[src/rtl/fnd_ctrl.sv]
// Four-digit common-anode 7-segment scanner for watch/stopwatch time fields.
// Shows SS.CC or HH.MM, blinks the dot from msec and blanks the field under edit.
module fnd_ctrl #(
    parameter int CLK_FREQ = 100_000_000,
    parameter int SCAN_HZ  = 1000,
    parameter int BLINK_HZ = 2
) (
    input  logic       clk,
    input  logic       rst,
    input  logic       i_mode,
    input  logic [1:0] i_edit,
    input  logic [6:0] msec,
    input  logic [5:0] sec,
    input  logic [5:0] min,
    input  logic [4:0] hour,
    output logic [3:0] fnd_com,
    output logic [7:0] fnd_data
);

    localparam int DIV       = CLK_FREQ / SCAN_HZ;
    localparam int BLINK_DIV = CLK_FREQ / (2 * BLINK_HZ);
    localparam int SCAN_W    = (DIV > 1) ? $clog2(DIV) : 1;
    localparam int BLINK_W   = (BLINK_DIV > 1) ? $clog2(BLINK_DIV) : 1;

    localparam logic [SCAN_W-1:0]  SCAN_LAST  = SCAN_W'(DIV - 1);
    localparam logic [BLINK_W-1:0] BLINK_LAST = BLINK_W'(BLINK_DIV - 1);

    localparam logic [1:0] EDIT_SEC  = 2'b01;
    localparam logic [1:0] EDIT_MIN  = 2'b10;
    localparam logic [1:0] EDIT_HOUR = 2'b11;

    // Field values are reduced mod 100 before being split into digits.
    function automatic logic [6:0] mod100(input logic [6:0] v);
        return (v >= 7'd100) ? 7'(v - 7'd100) : v;
    endfunction

    function automatic logic [3:0] tens_of(input logic [6:0] v);
        return 4'(mod100(v) / 7'd10);
    endfunction

    function automatic logic [3:0] ones_of(input logic [6:0] v);
        return 4'(mod100(v) % 7'd10);
    endfunction

    // Active-low gfedcba pattern; codes above 9 cannot occur and stay dark.
    function automatic logic [6:0] seg7(input logic [3:0] d);
        logic [6:0] s;
        case (d)
            4'd0:    s = 7'h40;
            4'd1:    s = 7'h79;
            4'd2:    s = 7'h24;
            4'd3:    s = 7'h30;
            4'd4:    s = 7'h19;
            4'd5:    s = 7'h12;
            4'd6:    s = 7'h02;
            4'd7:    s = 7'h78;
            4'd8:    s = 7'h00;
            4'd9:    s = 7'h10;
            default: s = 7'h7F;
        endcase
        return s;
    endfunction

    logic [SCAN_W-1:0]  scan_cnt;
    logic [BLINK_W-1:0] blink_cnt;
    logic [1:0]         digit_sel;
    logic               blink_phase;
    logic               tick;
    logic               blink_tick;

    assign tick       = (scan_cnt == SCAN_LAST);
    assign blink_tick = (blink_cnt == BLINK_LAST);

    always_ff @(posedge clk or negedge rst) begin
        if (!rst) begin
            scan_cnt  <= '0;
            digit_sel <= 2'd0;
        end else begin
            scan_cnt  <= tick ? '0 : SCAN_W'(scan_cnt + 1'b1);
            digit_sel <= tick ? 2'(digit_sel + 2'd1) : digit_sel;
        end
    end

    always_ff @(posedge clk or negedge rst) begin
        if (!rst) begin
            blink_cnt   <= '0;
            blink_phase <= 1'b0;
        end else begin
            blink_cnt   <= blink_tick ? '0 : BLINK_W'(blink_cnt + 1'b1);
            blink_phase <= blink_tick ? ~blink_phase : blink_phase;
        end
    end

    // Stage p0: digit selection, segment decode, dot and edit blanking.
    // digit_sel[1] picks the left field pair, digit_sel[0] picks its tens digit.
    logic [6:0] hi_field_p0;
    logic [6:0] lo_field_p0;
    logic [6:0] field_p0;
    logic [3:0] digit_p0;
    logic       dp_n_p0;
    logic       blank_p0;
    logic [3:0] com_p0;
    logic [7:0] data_p0;

    always_comb begin
        hi_field_p0 = i_mode ? 7'(hour) : 7'(sec);
        lo_field_p0 = i_mode ? 7'(min)  : msec;
        field_p0    = digit_sel[1] ? hi_field_p0 : lo_field_p0;
        digit_p0    = digit_sel[0] ? tens_of(field_p0) : ones_of(field_p0);
        dp_n_p0     = !((digit_sel == 2'd2) && (msec < 7'd50));

        blank_p0 = 1'b0;
        if (blink_phase) begin
            case (i_edit)
                EDIT_SEC:  blank_p0 = !i_mode &&  digit_sel[1];
                EDIT_MIN:  blank_p0 =  i_mode && !digit_sel[1];
                EDIT_HOUR: blank_p0 =  i_mode &&  digit_sel[1];
                default:   blank_p0 = 1'b0;
            endcase
        end

        com_p0  = ~(4'b0001 << digit_sel);
        data_p0 = blank_p0 ? 8'hFF : {dp_n_p0, seg7(digit_p0)};
    end

    // Stage p1: registered display drive.
    always_ff @(posedge clk or negedge rst) begin
        if (!rst) begin
            fnd_com  <= 4'b1111;
            fnd_data <= 8'hFF;
        end else begin
            fnd_com  <= com_p0;
            fnd_data <= data_p0;
        end
    end

endmodule

[config.mk]
export PLATFORM = asap7
export DESIGN_NAME = fnd_ctrl
export DESIGN_NICKNAME = d
export VERILOG_FILES = /design/src/rtl/fnd_ctrl.sv
export SDC_FILE = /design/constraint.sdc
export NUM_CORES = 1
export LEC_CHECK = 0
export BUFFER_PORTS_ARGS = -buffer_cell BUFx3_ASAP7_75t_R
export CELL_PAD_IN_SITES_DETAIL_PLACEMENT = 0
export CELL_PAD_IN_SITES_GLOBAL_PLACEMENT = 1
export CORE_MARGIN = 2.5
export CORE_UTILIZATION = 49
export CORNER = WC
export DETAILED_ROUTE_END_ITERATION = 10
export GPL_ROUTABILITY_DRIVEN = 0
export PLACE_DENSITY_LB_ADDON = 0.15
export SKIP_CTS_REPAIR_TIMING = 1
export SLEW_MARGIN = 15
export SYNTH_ARGS = -nofsm -noshare
export SYNTH_HDL_FRONTEND = slang
export SYNTH_SLANG_ARGS = --single-unit
[constraint.sdc]
# times in ps, capacitances in fF
create_clock -name clk -period 780 [get_ports clk]
set_input_delay 0 -clock clk [delete_from_list [all_inputs] [get_ports clk]]
set_output_delay 0 -clock clk [all_outputs]
set_load 5 [all_outputs]
**Word-level counts from Yosys, hierarchy flattened**

Memories as Yosys holds them, arrays and structs flattened.
Cells that the tools add are included.

- Register bits: 57
- ROM bits: 112
- Bits of input ports: 29
- Output and inout bits: 12
- Word-level logic and storage cells: 41
- Memories kept: 1

Memories:

| memory | words | bits a word | rd ports | clocked after memory_dff | wr ports | RTL line | text |
|---|---|---|---|---|---|---|---|
| (name not given) | 16 | 7 | 1 | 0 | 0 | 48 | `case (d)` |

- Add/sub/neg operators: 4
- Div/mod/pow operators: 2
- Order comparisons: 2
- Equality and inequality tests: 6
- Shifts and indexed selects: 1
- Mux-type cells: 10
- Bitwise logic cells: 2
- Reductions and logical operators: 7

Operators by type and width:

| operator | number |
|---|---|
| $add 25x1->25 const B | 1 |
| $eq 25x25->1 const B | 1 |
| $mux 25 | 1 |
| $mux 7 | 3 |
| $add 17x1->17 const B | 1 |
| $eq 17x17->1 const B | 1 |
| $mux 17 | 1 |
| $mux 8 | 1 |
| $div 7x4->7 const B | 1 |
| $ge 7x7->1 const B | 1 |
| $lt 7x6->1 const B | 1 |
| $mod 7x4->7 const B | 1 |
| $sub 7x7->7 const B | 1 |
| $eq 2x2->1 const B | 3 |
| $mux 6 | 1 |
| $logic_and 1x1->1 | 4 |
| $mux 4 | 1 |
| $not 4->4 | 1 |
| $shl 1x2->4 const A | 1 |
| $logic_not 1->1 | 3 |
| $pmux 1 s3 | 1 |
| $add 2x1->2 const B | 1 |
| $eq 2x1->1 const B | 1 |
| $mux 1 | 1 |
| $not 1->1 | 1 |

**Longest topological paths before layout**

Gate-level depths: netlist (run 1).
An unclocked memory read counts as a cell.

- Word-level depth: 8
- Mapped depth: 12
- Depth with buffers taken out: 9

**Least setup slack after synthesis (run 1)**

Ideal clock, no wire load.

- Kind: register to register
- Start point: register blink_cnt[0]
- End point: register blink_cnt[24]
- Arrival: 637.3 ps
- Data required time: 746.3 ps
- Path slack: 109.0 ps
- Stages on the path, launching flop included: 10
- Buffers on the path: 0
- Clock period less this slack: 671.0 ps
- Cells stage by stage: DFFASRHQNx1 -> OR5x1 -> OR2x2 -> OR3x2 -> OR3x1 -> OR5x1 -> OR3x1 -> OR3x1 -> XNOR2x1 -> AND2x4

- Word-level cells in the longest chain between the ends: 2
- Elaborated cells on any way between the ends: 3

RTL lines:

| what | RTL line | text |
|---|---|---|
| start, declared | 65 | `logic [BLINK_W-1:0] blink_cnt;` |
| start signal, assigned | 89 | `blink_cnt <= blink_tick ? '0 : BLINK_W'(blink_cnt + 1'b1);` |
| $add 25x1->25 / $eq 25x25->1 (equally long branches) | 89, 72 |  |
| $mux 25 (*) | 89 |  |

Every way passes the cells marked *; elsewhere a longest branch is shown, timed or not.
A chain may end at the register's enable or synchronous reset.

**Worst setup path in the final report (run 1)**

Same ends and word-level chain as after synthesis.

==> results.cfg, run 1 <==
[status]
status = finished clean

[clock_network]
cts_made_buffers = 9
cts_sinks = 57
cts_max_level = 3
tritoncts = built
clk_pin_slew_worst_paths_ps = 31
clk_latency_ps = 89
cts_buffer_depth = 2
clockRootBuffer = BUFx4

[setup_path]
critical_path_class = reg -> reg
cp_common_cell = OR3x1
critPathSlowestCell = DFFASRHQNx1
crit_path_end_kind = flip-flop
slowest_delay_ps = 119
cp.arrival_ps = 762
crit_required_ps = 837
path_cells = OR5x1, OR2x2, OR3x2, OR3x1, OR5x1, OR3x1, OR3x1, XNOR2x1, AND2x4
crit_fanout = 7
cp-start-kind = flip-flop

[route]
vias_per_cell = 6.82
route.m3.wl_um = 476
m2Wirelength_um = 434
first_pass_iters = 4
wire_per_inst_um = 1.82
drtIter0Drc = 124
vias = 3995
drc = 0
antenna_left = 0
m4WireLength_um = 135
top_layer = M5
wl_mm = 1.06

[job]
maxCapViolations = 0

[final_layout]
seq_area_sq_um = 21.6
fillers = 634
n_antenna_cell = 0
area_delta_synth_final_pct = 16.3
multi_input_area_sq_um = 32.8
fin_cells = 586
nets = 532
drive_above_1_share_pct = 37.8

[floorplan]
die_area_sq_um = 251
die_h_um = 15.8
fp.coreArea_sq_um = 114
io_pins = 41
initial_core_util_pct = 50.6
dieWidth_um = 15.8
num_rows = 39

[placed_design]
dp_hpwl_um = 842
port_buffers = 40
dp_cells = 565

[logic_synthesis]
async_reset_ff_share_pct = 100
synth-seq-cells = 57
yosysSeqAreaShare_pct = 37.5
syn_inst = 404
synthTopCellsByArea = DFFASRHQNx1 (38%), AND2x2 (4.7%), NAND2x1 (4.1%)
synth_top_area_share_pct = 37.5
syn_area_sq_um = 57.6
yosysWarnings = 1
synth_top_flop_cell = DFFASRHQNx1
synth_largest_area_cell = DFFASRHQNx1
synth.distinct_cells = 41
postSynthAreaPerCell_sq_um = 0.143

[timing]
skew_ps = 6.91
finalHoldViolations = 0
period_minus_slack_ps = 705
worst_pin_slew_ps = 223
slew_viol_final = 0
fin_crit_sh_pct = 90.4
rsz0062_at_grt = false
final.setup.tns_ps = 0
max_slew_margin_pct = 30.2
fmax_mhz = 1420
finalSetupViolations = 0

[global_route]
grt_overflow = 0
grt_pass1_vias = 3602
grt_pass1_wl_mm = 1.76
grtUsageTotal_pct = 5.25
grt_start_max_net_pins = 35

[pwr]
leakagePower_nw = 699
p_per_area_nw_per_um2 = 2150
max-vdd-ir-drop_v = 0.00132

[min_path]
hp-class = in -> async
-- sequential cells by signal, summed over array words and instances (netlist names) --
name         flops
fnd_com          4
blink_phase      1
scan_cnt        17
blink_cnt       25
fnd_data         8
digit_sel        2
-- worst max-delay path, delay by kind of cell (launching register included) --
family        cells  cell delay, ps
simple gates      8             530
flops             1             119
xor+xnor          1              22
-- cell usage in the layout (no fill, tap or decap), types with 15 or more instances in the layout --
master       synthesis  routed
BUFx3                2      41
AO21x1              15      15
OA211x2             20      20
OR3x1               25      25
INVx1               39      39
TIEHIx1              1      57
AND3x1              17      17
AND2x2              31      31
OR2x2               15      15
NAND2x1             27      27
OAI21x1             19      19
DFFASRHQNx1         57      57
-- path summary, 6_finish.rpt --
check	startpoint	slack, ps	cells after the start	to
setup / recovery	blink_cnt[0]	75	9	blink_cnt[24]
hold / removal	rst	0.6	4	blink_cnt[9]
setup reg to reg	blink_cnt[0]	75	9	blink_cnt[24]
hold reg to reg	scan_cnt[0]	95	0	scan_cnt[0]
max in group asynchronous	rst	681	4	fnd_data[0]
min in group clk	i_edit[0]	3	4	fnd_data[6]
-- routing by layer --
metal | vias to the layer above | global-route usage, %
M1 | 1583 | -
M2 | 2188 | 12.6
M3 | 208 | 9.19
M4 | 16 | 2.78
M5 | 0 | 1.24
M6 | 0 | 0
M7 | - | 0
-- synthesized netlist by cell type, drive strengths merged (4+ instances only) --
cell type,count
OA21,10
OR2,15
BUF,18
AO31,4
XOR2,12
OAI21,19
AO21,15
NOR2,11
XNOR2,14
AND4,10
OR3,26
AO211,9
DFFASRHQN,57
INV,40
AOI21,5
AND2,32
AND3,17
NAND2,27
OR5,8
OR4,11
OA211,20
-- final cells by class --
cell class | instances | share of cell area, %
well taps | 78 | 3.40
inverters | 40 | 2.64
repair buffers | 50 | 6.34
clock buffers | 13 | 2.31
tie cells | 57 | 3.72
flip-flops and latches | 57 | 32.3
multi-input cells | 288 | 48.9
clock inverters | 3 | 0.392
-- power breakdown --
| group | internal, mW | switching [mW] |
|---|---|---|
| Clock | 0.0295 | 0.0245 |
| Sequential | 0.0457 | 0.000527 |
| Combinational | 0.0197 | 0.0231 |
| Total | 0.0950 | 0.0481 |
-- logic make-up after synthesis --
| group | share of synthesized area, % |
|---|---|
| xor gates and xnor gates | 7.27 |
| and+or+nand+nor | 25.8 |
| other | 0.0759 |
| buffers and inverters | 5.52 |
| AOI/OAI and AO/OA | 23.4 |
| DFF | 37.5 |
| adders and majority gates | 0.456 |
-- metrics by stage --
| stage | cell area [sq um] | hold WS (ps) | worst slack (ps) | total power [mW] | util (%) |
|---|---|---|---|---|---|
| floorplan | 60.0 | -42.8 | 109 | 0.0809 | - |
| global placement | 64.8 | 20.7 | 91.7 | 0.0905 | 57.0 |
| detailed placement | 64.8 | 20.5 | 84.7 | 0.0907 | 57.0 |
| CTS | 66.6 | -84.5 | 75.2 | 0.145 | 58.6 |
| global route | 67.0 | 0.224 | 58.0 | 0.149 | 58.9 |
| finish | 67.0 | 0.610 | 75.2 | 0.144 | 58.9 |
Power figures use the tool's default switching activity.
==> run 2: changes to the inputs <==
BUFFER_PORTS_ARGS = default   (was -buffer_cell BUFx3_ASAP7_75t_R)
CORE_UTILIZATION = 50   (was 49)
DONT_BUFFER_PORTS = 1   (was default)
==> results.cfg, run 2 (synthesis gave the netlist of run 1 again) <==
[status]
status = finished clean

[route]
vias_per_cell = 7.07
antenna_left = 0
first_pass_iters = 4
wire_per_inst_um = 1.95
wl_mm = 1.07
vias = 3894
drtIter0Drc = 155
drc = 0

[setup_path]
r2r_start = blink_cnt[0]
critical_path_class = reg -> reg
crit_path_start = blink_cnt[0]
cp-start-kind = flip-flop
reg2reg_depth = 9
cp-endpoint = blink_cnt[24]
crit_required_ps = 839
critPathSlowestCell = DFFASRHQNx1
cp.arrival_ps = 759
cp_common_cell = OR3x1
rrSetupSlack_ps = 80
path_delay_family = simple AND/OR/NAND/NOR gates
cp_num_cells = 9
crit_fanout = 7
crit_path_end_kind = flip-flop
slowest_delay_ps = 119
path_buf_inv = 0
r2r-end = blink_cnt[24]
path_cells = OR5x1, OR2x2, OR3x2, OR3x1, OR5x1, OR3x1, OR3x1, XNOR2x1, AND2x4

[global_route]
grtUsageTotal_pct = 5.21
grt_pass1_vias = 3465
grt_pass1_wl_mm = 1.70
grt_start_max_net_pins = 58
grt_overflow = 0

[clock_network]
clk_pin_slew_worst_paths_ps = 31
clockRootBuffer = BUFx4
cts_sinks = 57
cts_max_level = 3
tritoncts = built
cts_made_buffers = 9
cts_buffer_depth = 2
clk_latency_ps = 89

[floorplan]
fp.coreArea_sq_um = 113
io_pins = 41
dieWidth_um = 15.7
initial_core_util_pct = 51.2
die_area_sq_um = 247
die_h_um = 15.7
num_rows = 39

[timing]
max_slew_margin_pct = 42.6
fin_crit_sh_pct = 89.8
layout_setup_ws_ps = 79.7
period_minus_slack_ps = 700
finalSetupViolations = 0
fmax_mhz = 1430
skew_ps = 6.56
worst_pin_slew_ps = 184
slew_viol_final = 0
final.setup.tns_ps = 0
finalHoldViolations = 0
rsz0062_at_grt = false

[placed_design]
dp_hpwl_um = 834
pre_cts_slack_ps = 85.2
port_buffers = 0

[final_layout]
largestRegisters = blink_cnt x25, scan_cnt x17, fnd_data x8
nets = 498
final_cell_mix = DFFASRHQNx1 (57), TIEHIx1 (57), INVx1 (39)
fillers = 607
drive_above_1_share_pct = 33.2
n_antenna_cell = 0
area_delta_synth_final_pct = 10.9
largest_reg_flops = 25
finish.utilization_pct = 56.7
largest_register = blink_cnt

[pwr]
p_per_area_nw_per_um2 = 2090
leakagePower_nw = 643
max-vdd-ir-drop_v = 0.00147

[min_path]
hp-class = in -> async

[job]
maxCapViolations = 0
-- run 2: cell types whose count changed in the layout (fill, tap and decap cells not counted), sizes merged --
cell,previous run,this run
BUF,63,27
INV,43,44
-- run 2: metrics by stage --
stage          instance area [sq um]  hold WS [ps]  std cells  power [mW]
6_report                        63.9          16.1        551       0.134
5_1_grt                         63.9          13.0        551       0.139
4_1_cts                         62.7          -132        538       0.132
3_5_place_dp                    61.1         -32.7        523      0.0826
3_3_place_gp                    61.1         -31.7        523      0.0825
2_1_floorplan                   60.0         -42.8        460      0.0809
-- run 2: power breakdown --
group	internal [mW]	switching, mW
sequential	0.0457	0.000547
clock	0.0255	0.0245
combinational	0.0156	0.0211
total	0.0869	0.0461
-- run 2: final cells by class --
cell class | instances | area [sq um] | share of cell area (%)
tie cells | 57 | 2.49 | 3.90
flip-flops and latches | 57 | 21.6 | 33.8
multi-input cells | 288 | 32.8 | 51.3
clock inverters | 4 | 0.321 | 0.502
inverters | 40 | 1.76 | 2.76
repair buffers | 16 | 1.37 | 2.15
clock buffers | 11 | 1.30 | 2.03
well taps | 78 | 2.27 | 3.56
-- run 2: worst min path at each step --
stage / end / slack [ps] / cells after the start
after floorplan: fnd_com[0] / -43 / 0
after global placement: fnd_data[1] / -32 / 0
after detailed placement: fnd_data[1] / -33 / 0
after CTS: fnd_data[5] / -132 / 0
after global routing: fnd_data[7] / 13 / 4
final: scan_cnt[15] / 16 / 5
-- run 2: metal layers --
metal  vias up  part of all wire, %  track usage, %  wire length [um]
M1        1514                    -               -                 -
M2        2164                   39            11.6               414
M3         197                   46            9.40               496
M4          19                   12            3.27               133
M5           0                  2.7            1.39                29
M6           0                    0               0                 0
M7           -                    0               0                 0
-- run 2: worst register-to-register path, stage delays in order (launching register included) --
cell         delay, ps
DFFASRHQNx1        119
OR5x1               89
OR2x2               51
OR3x2               73
OR3x1               70
OR5x1               96
OR3x1               65
OR3x1               56
XNOR2x1             22
AND2x4              30
==> run 3: changes to the inputs <==
clock period = 860 ps   (was 780 ps; I/O delays follow)
==> results.cfg, run 3 (synthesis gave the netlist of run 1 again) <==
[floorplan]
dieWidth_um = 15.7
initial_core_util_pct = 51.2
num_rows = 39
die_area_sq_um = 247
die_h_um = 15.7
io_pins = 41
fp.coreArea_sq_um = 113

[clock_network]
cts_made_buffers = 9
clockRootBuffer = BUFx4
clk_pin_slew_worst_paths_ps = 31
tritoncts = built
cts_sinks = 57
cts_max_level = 3
clk_latency_ps = 90
cts_buffer_depth = 2

[global_route]
grt_pass1_wl_mm = 1.73
grt_start_max_net_pins = 58
grt_pass1_vias = 3505
grtUsageTotal_pct = 5.28
grt_overflow = 0

[route]
drc = 0
antenna_left = 0
wire_per_inst_um = 1.94
wl_mm = 1.07
drtIter0Drc = 116
vias_per_cell = 6.99
first_pass_iters = 4
vias = 3861

[final_layout]
drive_above_1_share_pct = 33.3
largestRegisters = blink_cnt x25, scan_cnt x17, fnd_data x8
nets = 498
final_cell_mix = DFFASRHQNx1 (57), TIEHIx1 (57), INVx1 (39)
fin_cells = 552
largest_reg_flops = 25
final_area_sq_um = 63.9
n_antenna_cell = 0
largest_register = blink_cnt
finish.utilization_pct = 56.8
area_delta_synth_final_pct = 11.0

[pwr]
leakagePower_nw = 643
intPower_mw = 0.0796
p_sw_mw = 0.0420
p_per_area_nw_per_um2 = 1910
swShare_pct = 34.4
max-vdd-ir-drop_v = 0.00139
clkPwrFrac_pct = 37.9
p_seq_share_pct = 34.4
power_frac_comb_pct = 27.7

[timing]
finalSetupViolations = 0
worst_pin_slew_ps = 182
period_minus_slack_ps = 701
finalHoldViolations = 0
final.setup.tns_ps = 0
rsz0062_at_grt = false
slew_viol_final = 0
fmax_mhz = 1430
fin_crit_sh_pct = 81.5
skew_ps = 7.37
max_slew_margin_pct = 43.2

[setup_path]
cp_common_cell = OR3x1
path_cells = OR5x1, OR2x2, OR3x2, OR3x1, OR5x1, OR3x1, OR3x1, XNOR2x1, AND2x4
slowest_delay_ps = 119
crit_path_end_kind = flip-flop
critical_path_class = reg -> reg
cp-start-kind = flip-flop
cp.arrival_ps = 761
crit_fanout = 7
crit_required_ps = 920
critPathSlowestCell = DFFASRHQNx1

[placed_design]
dp_hpwl_um = 824
dp_cells = 522
port_buffers = 0
dpl_cell_area_sq_um = 61.0

[job]
maxCapViolations = 0

[min_path]
hp-class = in -> async

[status]
status = finished clean
[run 3: cell count changes in the layout (fill, tap and decap cells not counted)]
cell   delta
BUFx2     +1
INVx3     +1
INVx4     -1
[run 3: critical path, delay by kind of cell, from the launching register on]
| family | cells | cell delay, ps |
|---|---|---|
| flip-flops | 1 | 119 |
| AND/OR/NAND/NOR | 8 | 530 |
| XOR/XNOR | 1 | 23 |
[run 3: path summary, 6_finish.rpt]
| path | from | endpoint | slack [ps] | cells after the start |
|---|---|---|---|---|
| max | blink_cnt[0] | blink_cnt[24] | 159 | 9 |
| min | rst | scan_cnt[15] | 15 | 5 |
| max reg2reg | blink_cnt[0] | blink_cnt[24] | 159 | 9 |
| min reg2reg | blink_cnt[0] | blink_cnt[0] | 94 | 0 |
| max in group asynchronous | rst | fnd_com[2] | 756 | 5 |
| min in group clk | msec[5] | fnd_data[7] | 16 | 4 |
[run 3: cell type report]
cell class / count / area [sq um]
Fill cell: 620 / 48.6
Sequential cell: 57 / 21.6
Timing Repair Buffer: 16 / 1.37
Tap cell: 78 / 2.27
Clock buffer: 12 / 1.37
Multi-Input combinational cell: 288 / 32.8
Inverter: 40 / 1.76
Tie cell: 57 / 2.49
Clock inverter: 4 / 0.306
[run 3: through the flow]
step | hold slack, ps | total power, mW | setup WS (ps)
after global routing | 10.2 | 0.127 | 142
after global placement | -33.0 | 0.0748 | 172
after floorplan | -42.8 | 0.0734 | 189
after detailed placement | -33.7 | 0.0749 | 165
final | 14.6 | 0.122 | 159
after CTS | -134 | 0.121 | 160
[run 3: per-layer routing]
metal	GRT usage [%]	vias up	wire (um)	share of wire (%)
M7	0	-	0	0
M5	1.53	0	35	3.3
M6	0	0	0	0
M4	3.20	30	128	12
M1	-	1515	-	-
M2	12.0	2117	422	39
M3	9.32	199	483	45
[run 3: power by group through the flow]
stage               clock network [mW]  registers, mW  logic [mW]
floorplan                            0         0.0431      0.0304
global placement                     0         0.0431      0.0317
detailed placement                   0         0.0432      0.0318
CTS                             0.0474         0.0421      0.0318
global route                    0.0495         0.0421      0.0358
finish                          0.0463         0.0420      0.0338
